$ cat src/rtl/hlsm_result_fifo.sv
// Result FIFO behind the scheduled HLSM: captures {j,l} on each Done rising edge and
// presents entries to the consumer over valid/ready, counting results lost when full.
module hlsm_result_fifo #(
  parameter int unsigned WIDTH  = 16,
  parameter int unsigned DEPTH  = 4,
  parameter int unsigned DROP_W = 8
) (
  input  logic                     Clk,
  input  logic                     Rst,
  input  logic                     Done,
  input  logic [WIDTH-1:0]         j,
  input  logic [WIDTH-1:0]         l,
  output logic                     OutValid,
  input  logic                     OutReady,
  output logic [WIDTH-1:0]         OutJ,
  output logic [WIDTH-1:0]         OutL,
  output logic [$clog2(DEPTH):0]   Count,
  output logic                     Overflow,
  output logic [DROP_W-1:0]        DropCnt,
  input  logic                     ClrOvf
);

  localparam int unsigned AW = $clog2(DEPTH);
  localparam logic [AW:0] FullCnt = (AW+1)'(DEPTH);

  logic [WIDTH-1:0]  r_mem_j [DEPTH];
  logic [WIDTH-1:0]  r_mem_l [DEPTH];
  logic [AW-1:0]     r_wptr;
  logic [AW-1:0]     r_rptr;
  logic [AW:0]       r_count;
  logic              r_done_q;
  logic              r_ovf;
  logic [DROP_W-1:0] r_drop;
  logic [WIDTH-1:0]  r_out_j;
  logic [WIDTH-1:0]  r_out_l;

  logic              w_push_req;
  logic              w_pop;
  logic              w_full;
  logic              w_accept;
  logic              w_drop;
  logic [AW-1:0]     w_rptr_d;
  logic [AW-1:0]     w_wptr_d;
  logic [AW:0]       w_count_d;

  always_comb begin
    w_push_req = Done & ~r_done_q;
    w_pop      = (r_count != '0) & OutReady;
    w_full     = (r_count == FullCnt);
    // A full FIFO still accepts a push when the head leaves in the same cycle.
    w_accept   = w_push_req & (~w_full | w_pop);
    w_drop     = w_push_req & w_full & ~w_pop;
    w_rptr_d   = w_pop ? r_rptr + AW'(1) : r_rptr;
    w_wptr_d   = w_accept ? r_wptr + AW'(1) : r_wptr;
    w_count_d  = r_count;
    if (w_accept && !w_pop) begin
      w_count_d = r_count + (AW+1)'(1);
    end else if (w_pop && !w_accept) begin
      w_count_d = r_count - (AW+1)'(1);
    end
  end

  always_ff @(posedge Clk) begin
    if (w_accept) begin
      r_mem_j[r_wptr] <= j;
      r_mem_l[r_wptr] <= l;
    end
  end

  always_ff @(posedge Clk or negedge Rst) begin
    if (!Rst) begin
      r_wptr   <= '0;
      r_rptr   <= '0;
      r_count  <= '0;
      r_done_q <= 1'b1;
      r_ovf    <= 1'b0;
      r_drop   <= '0;
      r_out_j  <= '0;
      r_out_l  <= '0;
    end else begin
      r_wptr   <= w_wptr_d;
      r_rptr   <= w_rptr_d;
      r_count  <= w_count_d;
      r_done_q <= Done;
      if (w_drop) begin
        r_ovf  <= 1'b1;
        r_drop <= ClrOvf ? DROP_W'(1) : ((&r_drop) ? r_drop : r_drop + DROP_W'(1));
      end else if (ClrOvf) begin
        r_ovf  <= 1'b0;
        r_drop <= '0;
      end
      // Head register loads the next head; a write landing on it this cycle is forwarded.
      if (w_count_d != '0) begin
        if (w_accept && (r_wptr == w_rptr_d)) begin
          r_out_j <= j;
          r_out_l <= l;
        end else begin
          r_out_j <= r_mem_j[w_rptr_d];
          r_out_l <= r_mem_l[w_rptr_d];
        end
      end
    end
  end

  assign OutValid = (r_count != '0);
  assign OutJ     = r_out_j;
  assign OutL     = r_out_l;
  assign Count    = r_count;
  assign Overflow = r_ovf;
  assign DropCnt  = r_drop;

endmodule

$ cat config.mk
export PLATFORM = asap7
export DESIGN_NAME = hlsm_result_fifo
export DESIGN_NICKNAME = d
export VERILOG_FILES = /design/src/rtl/hlsm_result_fifo.sv
export SDC_FILE = /design/constraint.sdc
export NUM_CORES = 1
export LEC_CHECK = 0
export ABC_CLOCK_PERIOD_IN_PS = 300
export BUFFER_PORTS_ARGS = -buffer_cell BUFx2_ASAP7_75t_R
export CAP_MARGIN = 5
export CORE_ASPECT_RATIO = 0.8
export CORE_MARGIN = 1.5
export CORE_UTILIZATION = 34
export CORNER = TC
export CTS_BUF_LIST = BUFx8_ASAP7_75t_R
export CTS_CLUSTER_SIZE = 8
export DETAILED_ROUTE_END_ITERATION = 6
export PLACE_DENSITY_LB_ADDON = 0.15
export SYNTH_ARGS = -nofsm -noshare
export SYNTH_HDL_FRONTEND = slang
export SYNTH_SLANG_ARGS = --single-unit
$ cat constraint.sdc
# times in ps, capacitances in fF
create_clock -name Clk -period 300 [get_ports Clk]
set_input_delay 60 -clock Clk [delete_from_list [all_inputs] [get_ports Clk]]
set_output_delay 60 -clock Clk [all_outputs]
set_load 2 [all_outputs]
After elaboration in Yosys (flattened, before gate mapping) --
Memories as Yosys holds them, arrays and structs flattened. A register that Yosys moved wholly into a read port is not among the register bits. Cells that the tools add are included.
Cells by class: reductions and logical operators 11, mux-type cells 11, equal/unequal tests 2, bitwise logic cells 9, add/subtract/negate cells 5
Operators with widths (number):
- $mux 8 | 4
- $add 8x1->8 const B | 1
- $reduce_and 8->1 | 1
- $mux 3 | 2
- $reduce_bool 3->1 | 2
- $and 1x1->1 | 5
- $add 2x1->2 const B | 2
- $logic_not 1->1 | 4
- $mux 1 | 4
- $add 3x1->3 const B | 1
- $eq 3x3->1 const B | 1
- $not 1->1 | 3
- $sub 3x1->3 const B | 1
- $logic_and 1x1->1 | 2
- $mux 2 | 1
- $ne 2x2->1 const B | 1
- $reduce_and 2->1 | 1
- $reduce_bool 2->1 | 1
- $or 1x1->1 | 1
Storage, ports and cells: logic and storage cells 46, register bits after elaboration 17, input bits 37, memory bits (writable) 128, memories 2, output and inout port bits 45
Memory list:
- r_mem_j | words 4, bits a word 16, rd ports 1, clocked after Yosys merged registers in 1, write ports 1, RTL line 26 | logic [WIDTH-1:0] r_mem_j [DEPTH];
- r_mem_l | words 4, bits a word 16, rd ports 1, clocked after Yosys merged registers in 1, write ports 1, RTL line 27 | logic [WIDTH-1:0] r_mem_l [DEPTH];

Longest topological paths before layout --
Gate-level depths: netlist (run 1).
depth after elaboration 9, gate-level depth with buffers 9, depth with buffers taken out 6

Worst setup path after synthesis (run 1) --
Ideal clock, no wire load.
path type register -> register, start point register r_count[0], in the netlist Count[0], end point register r_out_j[0], in the netlist OutJ[0] (read register of r_mem_j), cell stages (with the launch flop) 9, library setup time 28.6 ps, data required time 271.4 ps, path buffers 2, slack -19.3 ps, arrival 290.7 ps, clock period less this slack 319.3 ps, path through DFFASRHQNx1 OR2x2 OR4x1 OA211x2 BUFx6f NOR2x2 NAND2x2 BUFx12f OAI22x1
Between the ends: word-level cells in the longest chain between the ends 9, elaborated cells between the ends (all ways) 16, those cells by class add/sub (2); eq/ne (1); mux (3); bitwise (4); reduce/logical (6)
RTL lines:
- start: declaration | RTL line 30 | logic [AW:0] r_count;
- start signal: assignment | RTL line 83 | r_count <= w_count_d;
- $reduce_bool 3->1 or $eq 3x3->1 (tied branches) | RTL line 48, 49
- $and 1x1->1 or $not 1->1 (tied branches) | RTL line 48, 51
- $or 1x1->1 | RTL line 51 | w_accept = w_push_req & (~w_full | w_pop);
- $and 1x1->1 | RTL line 51
- $logic_not 1->1 | RTL line 58 | end else if (w_pop && !w_accept) begin
- $logic_and 1x1->1 | RTL line 58
- $mux 3 | RTL line 58
- $mux 3 (*) | RTL line 56 | if (w_accept && !w_pop) begin
- via w_count_d[2] | RTL line 44 | logic [AW:0] w_count_d;
- $reduce_bool 3->1 (*) | RTL line 93 | if (w_count_d != '0) begin
- end: declaration | RTL line 34 | logic [WIDTH-1:0] r_out_j;
Mark *: on every way through the listed nets, which the timed path passes. The rest lies on a longest branch. A chain may end at the register's enable or synchronous reset.

Worst setup path in the final report (run 1) --
start point register r_count[0], in the netlist Count[0], end point register r_out_l[0], in the netlist OutL[0] (read register of r_mem_l)
Between the ends: word-level cells in the longest chain between the ends 9, elaborated cells between the ends (all ways) 16, those cells by class add/sub (2); eq/ne (1); mux (3); bitwise (4); reduce/logical (6)
RTL lines:
- $reduce_bool 3->1 or $eq 3x3->1 (tied branches) | RTL line 48, 49
- $and 1x1->1 or $not 1->1 (tied branches) | RTL line 48, 51
- $or 1x1->1 | RTL line 51
- $and 1x1->1 | RTL line 51
- $logic_not 1->1 | RTL line 58
- $logic_and 1x1->1 | RTL line 58
- $mux 3 | RTL line 58
- $mux 3 | RTL line 56
- $reduce_bool 3->1 | RTL line 93
- end: declaration | RTL line 35 | logic [WIDTH-1:0] r_out_l;
Parallel ways exist; a longest one is shown, timed or not.

==> results of run 1 <==
[worst paths after layout]
path	end	start	cells after the start	slack [ps]
setup / recovery	OutL[0]	Count[0]	9	-28
hold / removal	OutJ[8]	Rst	1	5
setup reg to reg	OutL[0]	Count[0]	9	-28
hold reg to reg	OutL[8]	OutL[8]	1	55
max in group asynchronous	DropCnt[3]	Rst	2	208
min in group Clk	DropCnt[3]	ClrOvf	2	7
[kinds of logic (layout without fill, tap and decap cells)]
group | count (synthesis) | count (layout) | share of synthesized area
AOI/OAI and AO/OA | 310 | 310 | 0.295
xor gates and xnor gates | 9 | 9 | 0.0116
buffers and inverters | 160 | 279 | 0.0887
DFF | 177 | 177 | 0.439
other | 1 | 49 | 0.000343
and+or+nand+nor | 233 | 233 | 0.166
[synth_stat cells (all sizes together) (31+ instances only)]
cell type,instances
INV,84
DFFASRHQN,49
AOI21,34
AOI211,63
DFFHQN,128
AO21,135
OAI22,31
AND3,72
NOR2,132
AO22,31
BUF,76
[area by class of cell]
class	count	area (um2)	area share
clock buffer	17	2.97	0.0200
timing repair buffer	163	17.0	0.114
clock inverter	15	1.76	0.0119
tie	49	2.14	0.0144
tap	126	3.67	0.0248
inverter	84	3.76	0.0253
sequential	177	55.9	0.377
multi-input combinational	552	61.2	0.412
[worst max-delay path: cells and delay by family, from the launching register on]
family / cells / cell delay (ps)
buffers and inverters: 3 / 72
AO/OA/AOI/OAI: 3 / 94
AND/OR/NAND/NOR: 2 / 58
flip-flops: 1 / 64
XOR/XNOR: 1 / 9
[layer usage]
metal,part of all wire,vias to the layer above
M1,-,3316
M2,0.47,4949
M3,0.44,316
M4,0.058,67
M5,0.025,0
M6,0,0
M7,0,-
[what timing repair did]
item,4_1_cts,5_1_grt
pin swaps,8,8
hold buffers,0,0
setup endpoints to repair,156,122
setup buffers,3,5
cloned,7,4
gates resized for setup,47,25
hold endpoints to repair,0,0
[sequential cells by signal, indices dropped and copies added (netlist names)]
name,count
r_done_q,1
Overflow,1
OutL,16
r_rptr,2
r_mem_l,64
Count,3
OutJ,16
DropCnt,8
r_mem_j,64
r_wptr,2
[power by group]
| group | internal [mW] | switching, mW |
|---|---|---|
| registers | 1.30 | 0.267 |
| logic | 1.13 | 1.15 |
| clock network | 0.218 | 0.280 |
==> metrics.yaml, run 1 <==
global_routing:
  number_of_global_route_vias_before_repair: 7845
  m4_usage: 0.0195
  m3_layer_usage_reported_by_global_route: 0.125
  grt_max_degree: 39
  grt_first_pass_wirelength_mm: 4.42
  grt-busiest-layer: "M2"
  m2_usage_in_global_routing: 0.180
  grt_overflow_total: 0
  grt_util_all_layers: 0.0698
cells_and_area:
  final.fill_count: 1787
  final_net_count: 1081
  area_growth_syn_to_layout_pct: 16.5
  final_common_cell: "AO21x1_ASAP7_75t_R"
  post_route_cells_drive_above_1_share: 0.246
  final-instance-count-excl-fill: 1183
  finalCoreUtilization: 0.404
  final_cell_area_um2: 148
  n_antenna_cell: 0
  layout.cells.most_common_list: "133 x AO21x1_ASAP7_75t_R, 129 x NOR2x1_ASAP7_75t_R, 128 x DFFHQNx1_ASAP7_75t_R"
placed_design:
  post-place-cells: 1132
  detailed_place.area_um2: 139
  pre_cts_slack_ps: -18.8
  hpwlAfterDp_mm: 1.86
  place_congestion: 0.530
  portBuffers: 81
logic_synthesis:
  synthesis.area_per_instance_um2: 0.143
  yosys.area.top_type_share: 0.293
  postSynth.asyncResetShare: 0.277
  synthCells: 890
  synth.largest_area_cell: "DFFHQNx1_ASAP7_75t_R"
  yosys_warnings: 1
  synth_cell_type_count: 43
  synth.top_cells.by_area: "DFFHQNx1_ASAP7_75t_R 29%, DFFASRHQNx1_ASAP7_75t_R 15%, AO21x1_ASAP7_75t_R 9.1%"
  seq_area_frac_synth: 0.439
  ys.flop_type: "DFFHQNx1_ASAP7_75t_R"
  synth_area_um2: 127
  number_of_flip_flops_and_latches_in_the_synthesized_netlist: 177
timing:
  rsz_0062_raised_after_global_routing: "yes"
  worst_slew_pin_slew_ps: 130
  timing.fmax_ghz: 3.05
  skew_ps: 5.79
  layout_worst_path_cycle_share: 1.09
  report.final.setup_viol: 35
  timing.setup.tns_ps: -758
  finalHoldViolations: 0
  drv_slew: 0
  hold_slack_ps: 4.55
  relSlewSlack: 0.593
  post-route-min-period_ps: 328
  final_critical_path_setup_slack_ps: -27.8
run_status:
  status: "finished, violations left"
  failed_checks: "setup timing"
drt:
  post-route-drc-count: 0
  dr.pass1.iters: 4
  detail_route.vias_per_cell: 7.31
  dr.first_iter.drc_count: 113
  m3WireLength_mm: 1.30
  postRouteWirelength_mm: 2.91
  ant_nets: 0
  routed_m4_length_um: 170
  via_count: 8648
  avg_wl_per_cell_um: 2.46
  wirelength_m2_mm: 1.37
pwr:
  worst_supply_voltage_drop_on_vdd_uv: 10900
  power-per-cell-area_mw_per_mm2: 29300
  design_power_total_mw: 4.35
  p_leak_nw: 114
floorplanning:
  std_cell_rows: 63
  io_pins: 82
  die_h_um: 20.3
  die_x_extent_um: 24.6
  fp.dieArea_um2: 501
  initial_utilization: 0.347
  core_area_um2: 367
min_path:
  worst_hold_path_type: "in2async"
critical_path:
  crit_arrival_ps: 374
  worst_path_maximum_fanout: 15
  required_ps: 346
  crit_path_max_incr_delay_ps: 64
  critical-path-slowest-cell: "DFFASRHQNx1_ASAP7_75t_R"
  worst_path_most_repeated_cell: "BUFx3_ASAP7_75t_R"
  path_cells: "BUFx3, NAND3x2, AND3x4, XNOR2x1, OA211x2, BUFx3, BUFx12f, AO22x2, OAI22x1"
  endpoint_kind: "flip-flop"
  timing_worst_setup_path_type: "reg2reg"
  crit_start_category: "flip-flop"
job:
  drv.max_cap_violation_count: 0
clock_network:
  number_of_cts_inserted_buffers: 17
  root_buffer: "BUFx8_ASAP7_75t_R"
  tritoncts_num_sinks: 177
  ctsLongestPathBuffers: 2
  tritoncts: "done"
  cts-htree-levels: 4
  clock_latency_ps: 67
  clkSlewWorstSetupHoldPaths_ps: 23
Power figures use the tool's default switching activity.
==> inputs of run 2 (changes only) <==
--- a/config.mk
+++ b/config.mk
@@ -8,6 +8,8 @@
 export ABC_CLOCK_PERIOD_IN_PS = 300
 export BUFFER_PORTS_ARGS = -buffer_cell BUFx2_ASAP7_75t_R
 export CAP_MARGIN = 5
+export CELL_PAD_IN_SITES_DETAIL_PLACEMENT = 1
+export CELL_PAD_IN_SITES_GLOBAL_PLACEMENT = 2
 export CORE_ASPECT_RATIO = 0.8
 export CORE_MARGIN = 1.5
 export CORE_UTILIZATION = 34
==> run 2 against run 1 <==
The flow still finishes with violations (setup timing). Non-clock buffer count is 8 higher. Register-to-register slack better by 14 ps. Maximum frequency is 4.4% higher. Clock skew is 0.28 ps lower. Critical endpoint is now OutL[2]. Largest cell class unchanged. Highest routed layer unchanged.
==> metrics.yaml, run 2 (same netlist as run 1, synthesis figures left out) <==
drt:
  ant_nets: 0  # unchanged
  via_count: 8584  # -0.74%
  post-route-drc-count: 0  # unchanged
  dr.pass1.iters: 4  # unchanged
  postRouteWirelength_mm: 3.07  # +5.5%
  detail_route.vias_per_cell: 7.21  # -1.4%
  dr.first_iter.drc_count: 104  # -8.0%
  avg_wl_per_cell_um: 2.58  # +4.8%
floorplanning:
  initial_utilization: 0.347  # unchanged
  fp.dieArea_um2: 501  # unchanged
  std_cell_rows: 63  # unchanged
  core_area_um2: 367  # unchanged
  io_pins: 82  # unchanged
  die_x_extent_um: 24.6  # unchanged
  die_h_um: 20.3  # unchanged
critical_path:
  endpoint_kind: "flip-flop"
  required_ps: 346  # about the same
  path_cells: "BUFx3, INVx4, AND4x2, OA211x2, NOR2x2, BUFx6f, AO22x1, OAI22x1"
  critical-path-slowest-cell: "DFFASRHQNx1_ASAP7_75t_R"
  crit_path_max_incr_delay_ps: 73  # +9 ps
  timing_worst_setup_path_type: "reg2reg"
  crit_start_category: "flip-flop"
  worst_path_maximum_fanout: 17  # +2
  crit_arrival_ps: 360  # -14 ps
timing:
  report.final.setup_viol: 32  # -8.6%
  timing.fmax_ghz: 3.19  # +4.4%
  finalHoldViolations: 0  # unchanged
  worst_slew_pin_slew_ps: 105  # -25.4 ps
  relSlewSlack: 0.673  # +0.0795
  hold_slack_ps: 4.47  # -0.0816 ps
  rsz_0062_raised_after_global_routing: "yes"
  post-route-min-period_ps: 314  # -13.9 ps
  final_critical_path_setup_slack_ps: -13.9  # +13.9 ps
  drv_slew: 0  # unchanged
  skew_ps: 5.52  # -0.278 ps
  layout_worst_path_cycle_share: 1.05  # -0.0463
min_path:
  worst_hold_path_type: "in2async"
cells_and_area:
  final_cell_area_um2: 149  # +0.56%
  largest_registers: "r_mem_j x64, r_mem_l x64"
  layout.cells.most_common_list: "132 x AO21x1_ASAP7_75t_R, 128 x DFFHQNx1_ASAP7_75t_R, 126 x NOR2x1_ASAP7_75t_R"
  final_common_cell: "AO21x1_ASAP7_75t_R"
  final.fill_count: 2134  # +19%
  n_antenna_cell: 0  # unchanged
  post_route_cells_drive_above_1_share: 0.255  # +0.00942
  final_net_count: 1089  # +0.74%
  area_growth_syn_to_layout_pct: 17.1
global_routing:
  number_of_global_route_vias_before_repair: 7917  # +0.92%
  grt_util_all_layers: 0.0722  # +0.00238
  grt_max_degree: 29  # -26%
  grt_overflow_total: 0  # unchanged
  grt_first_pass_wirelength_mm: 4.55  # +2.8%
clock_network:
  root_buffer: "BUFx8_ASAP7_75t_R"
  clock_latency_ps: 67  # about the same
  ctsLongestPathBuffers: 2  # unchanged
  cts-htree-levels: 4  # unchanged
  clkSlewWorstSetupHoldPaths_ps: 19  # -4 ps
  tritoncts: "done"
  tritoncts_num_sinks: 177  # unchanged
  number_of_cts_inserted_buffers: 17  # unchanged
pwr:
  power-per-cell-area_mw_per_mm2: 29600  # +0.86%
  p_leak_nw: 116  # +1.9%
  worst_supply_voltage_drop_on_vdd_uv: 10000  # -7.5%
run_status:
  failed_checks: "setup timing"
  status: "finished, violations left"
placed_design:
  detailed_place.area_um2: 140  # +0.69%
  pre_cts_slack_ps: -21.2  # -2.48 ps
  hpwlAfterDp_mm: 2.05  # +10%
  place_congestion: 0.531  # +0.19%
  portBuffers: 81  # unchanged
job:
  drv.max_cap_violation_count: 0  # unchanged
run 2: changes by cell type in the layout (fill, tap and decap cells not counted), sizes merged:
cell and delta:
BUF +13, INV -3, CKINVDC -2
run 2: stage by stage:
stage | cells | utilization | power [mW] | setup TNS (ps)
2_1_floorplan | 938 | - | 3.46 | -548
3_3_place_gp | 1141 | 0.381 | 3.81 | -1076
3_5_place_dp | 1141 | 0.381 | 3.82 | -1366
4_1_cts | 1180 | 0.399 | 4.39 | -291
5_1_grt | 1191 | 0.406 | 4.60 | -538
6_report | 1191 | 0.406 | 4.41 | -319
run 2: critical path, delay by kind of cell (launching register included):
family,cells,cell delay (ps)
buffers and inverters,3,73
flip-flops,1,73
AND/OR/NAND/NOR,2,55
AO/OA/AOI/OAI,3,83
run 2: layer usage:
metal  vias up  wire length [um]  GRT usage
M5           0                74     0.0166
M4          72               168     0.0216
M2        4881              1460      0.185
M7           -                 0          0
M3         298              1370      0.130
M6           0                 0          0
M1        3333                 -          -
run 2: path summary, 6_finish.rpt:
path,start,to,slack (ps),cells after the start
hold reg to reg,OutJ[3],OutJ[3],55,1
hold / removal,Rst,OutL[12],4,1
setup reg to reg,Count[2],OutL[2],-14,8
setup / recovery,Count[2],OutL[2],-14,8
min in group Clk,ClrOvf,DropCnt[3],10,2
max in group asynchronous,Rst,OutL[5],220,2
run 2: final cells by class:
class	instances	area, um2	share of cell area
Multi-Input combinational cell	552	61.2	0.410
Sequential cell	177	55.9	0.375
Timing Repair Buffer	171	18.0	0.120
Clock buffer	22	3.85	0.0258
Inverter	84	3.76	0.0252
Tap cell	126	3.67	0.0246
Tie cell	49	2.14	0.0144
Clock inverter	10	0.729	0.00489
run 2: timing repair:
item                                    in CTS  in global routing
resized for setup                           35                 36
cloned                                       2                  5
hold endpoints to repair                     1                  0
setup buffers                                4                  6
hold buffers                                 1                  0
pin swaps                                   23                  5
endpoints found under the setup margin     158                114
run 2: where the power goes:
part / leakage (nW) / total (mW) / internal (mW) / switching, mW
clock: 6.02 / 0.519 / 0.260 / 0.259
combinational: 72.1 / 2.31 / 1.15 / 1.17
sequential: 37.7 / 1.58 / 1.30 / 0.276
==> inputs of run 3 (changes only) <==
--- a/config.mk
+++ b/config.mk
@@ -10,7 +10,6 @@
 export CAP_MARGIN = 5
 export CELL_PAD_IN_SITES_DETAIL_PLACEMENT = 1
 export CELL_PAD_IN_SITES_GLOBAL_PLACEMENT = 2
-export CORE_ASPECT_RATIO = 0.8
 export CORE_MARGIN = 1.5
 export CORE_UTILIZATION = 34
 export CORNER = TC
==> run 3 against run 2 <==
The flow still finishes with violations (setup timing). Sequential power hardly changed. Setup slack worse by 2.0 ps. Design area is 0.20% higher. Critical endpoint is now OutJ[14]. Critical path type unchanged. Wire length is 0.75% lower. Utilization is 0.27 points lower.
==> metrics.yaml, run 3 (same netlist as run 1, synthesis figures left out) <==
timing:
  timing.fmax_ghz: 3.17  # -0.63%
  post-route-min-period_ps: 316  # +2.00 ps
  report.final.setup_viol: 32  # unchanged
  skew_ps: 5.69  # +0.174 ps
  final_critical_path_setup_slack_ps: -15.9  # -2.00 ps
  worst_slew_pin_slew_ps: 105  # -0.107 ps
  relSlewSlack: 0.673  # about the same
  timing.setup.tns_ps: -290  # +29.0 ps
  layout_worst_path_cycle_share: 1.05  # +0.00667
  rsz_0062_raised_after_global_routing: "yes"
  drv_slew: 0  # unchanged
  finalHoldViolations: 0  # unchanged
critical_path:
  rrSetupSlack_ps: -16  # -2 ps
  crit_start_category: "flip-flop"
  worst_r2r_path_depth: 9  # +1
  critical-path-slowest-cell: "DFFASRHQNx1_ASAP7_75t_R"
  timing_worst_setup_path_type: "reg2reg"
  critical_path.n_buffers_inverters: 3  # unchanged
  crit_path_max_incr_delay_ps: 62  # -11 ps
  worst_path_dominant_cell_family: "buffers and inverters"
  crit_arrival_ps: 363  # +3 ps
  path_cells: "BUFx3, NAND3x2, NAND3x2, BUFx3, BUFx10, AND3x1, AOI21x1, AOI211x1, OAI22x1"
  required_ps: 347  # about the same
  reg2reg_from: "Count[2]"
  endpoint_kind: "flip-flop"
  reg2reg_to: "OutJ[14]"
  worst_path_maximum_fanout: 39  # +22
  worstSetupPathDepth: 9  # +1
clock_network:
  clkSlewWorstSetupHoldPaths_ps: 21  # +2 ps
  tritoncts: "done"
  cts-htree-levels: 4  # unchanged
  root_buffer: "BUFx8_ASAP7_75t_R"
  clock_latency_ps: 67  # about the same
  ctsLongestPathBuffers: 2  # unchanged
  tritoncts_num_sinks: 177  # unchanged
  number_of_cts_inserted_buffers: 17  # unchanged
drt:
  wirelength_m2_mm: 1.40  # -4.2%
  m3WireLength_mm: 1.47  # +7.4%
  dr.first_iter.drc_count: 145  # +39%
  ant_nets: 0  # unchanged
  avg_wl_per_cell_um: 2.54  # -1.5%
  post-route-drc-count: 0  # unchanged
  postRouteWirelength_mm: 3.05  # -0.75%
  via_count: 8484  # -1.2%
  dr.pass1.iters: 4  # unchanged
  routed_m4_length_um: 124  # -26%
  detail_route.vias_per_cell: 7.07  # -1.9%
job:
  drv.max_cap_violation_count: 0  # unchanged
cells_and_area:
  final_net_count: 1082  # -0.64%
  finalCoreUtilization: 0.403  # -0.00270
  final_common_cell: "AO21x1_ASAP7_75t_R"
  area_growth_syn_to_layout_pct: 17.3
  largest_registers: "r_mem_j x64, r_mem_l x64"
  final_cell_area_um2: 150  # +0.20%
  final-instance-count-excl-fill: 1200  # +0.76%
  final.fill_count: 2169  # +1.6%
  layout.cells.most_common_list: "132 x AO21x1_ASAP7_75t_R, 129 x NOR2x1_ASAP7_75t_R, 128 x DFFHQNx1_ASAP7_75t_R"
  n_antenna_cell: 0  # unchanged
  post_route_cells_drive_above_1_share: 0.251  # -0.00398
placed_design:
  post-place-cells: 1145  # +0.35%
  hpwlAfterDp_mm: 1.92  # -6.3%
  detailed_place.area_um2: 139  # -0.54%
  place_congestion: 0.530  # -0.23%
  portBuffers: 81  # unchanged
global_routing:
  grt_overflow_total: 0  # unchanged
  grt_max_degree: 40  # +38%
  number_of_global_route_vias_before_repair: 8153  # +3.0%
  grt_first_pass_wirelength_mm: 4.70  # +3.3%
  grt_util_all_layers: 0.0745  # +0.00232
pwr:
  worst_supply_voltage_drop_on_vdd_uv: 6590  # -34%
  p_leak_nw: 114  # -1.5%
  power-per-cell-area_mw_per_mm2: 29600  # +0.27%
  design_power_total_mw: 4.43  # +0.46%
floorplanning:
  std_cell_rows: 71  # +13%
  die_h_um: 22.4  # +10%
  die_x_extent_um: 22.4  # -9.3%
  core_area_um2: 371  # +0.86%
  io_pins: 82  # unchanged
  initial_utilization: 0.344  # -0.00297
  fp.dieArea_um2: 500  # -0.14%
min_path:
  worst_hold_path_type: "in2async"
run_status:
  status: "finished, violations left"
  failed_checks: "setup timing"
run 3: area by class of cell:
| cell class | count | area (um2) | share of cell area |
|---|---|---|---|
| Inverter | 84 | 3.73 | 0.0250 |
| Multi-Input combinational cell | 552 | 61.3 | 0.410 |
| Timing Repair Buffer | 164 | 17.3 | 0.116 |
| Sequential cell | 177 | 55.9 | 0.374 |
| Tap cell | 142 | 4.14 | 0.0277 |
| Clock buffer | 19 | 3.32 | 0.0222 |
| Tie cell | 49 | 2.14 | 0.0143 |
| Clock inverter | 13 | 1.68 | 0.0112 |
run 3: worst max-delay path by stage:
stage | from | endpoint
2_1_floorplan | Count[0] | OutJ[0]
3_3_place_gp | Count[1] | r_mem_j[0][10]
3_5_place_dp | Count[0] | OutL[1]
4_1_cts | Count[2] | OutL[15]
5_1_grt | Count[2] | OutJ[14]
6_report | Count[2] | OutJ[14]
run 3: report_power, final:
part | switching, mW | total [mW] | internal, mW
combinational | 1.17 | 2.34 | 1.17
sequential | 0.267 | 1.57 | 1.30
clock | 0.283 | 0.522 | 0.239
run 3: metal layers:
layer	vias up	global-route usage	share of wire
M7	-	0	0
M6	0	0	0
M5	0	0.0130	0.018
M4	64	0.0197	0.041
M3	230	0.150	0.48
M2	4873	0.179	0.46
M1	3317	-	-
run 3: repair_timing:
action | CTS | global route
cloned | 6 | 0
pin swaps | 4 | 20
setup endpoints to repair | 159 | 160
hold buffers | 1 | 0
hold endpoints to repair | 1 | 0
gates resized for setup | 49 | 22
setup buffers | 6 | 10
run 3: worst register-to-register path, stage delays in order (launching register included):
cell,delay (ps)
DFFASRHQNx1_ASAP7_75t_R,62
BUFx3_ASAP7_75t_R,26
NAND3x2_ASAP7_75t_R,24
NAND3x2_ASAP7_75t_R,18
BUFx3_ASAP7_75t_R,29
BUFx10_ASAP7_75t_R,29
AND3x1_ASAP7_75t_R,52
AOI21x1_ASAP7_75t_R,14
AOI211x1_ASAP7_75t_R,25
OAI22x1_ASAP7_75t_R,19
run 3: stage by stage:
stage | worst slack [ps] | hold slack, ps
after floorplan | -18.1 | 33.3
after global placement | -20.3 | 57.4
after detailed placement | -22.8 | 57.8
after CTS | -11.8 | 2.09
after global routing | -23.7 | 0.781
final | -15.9 | 2.70
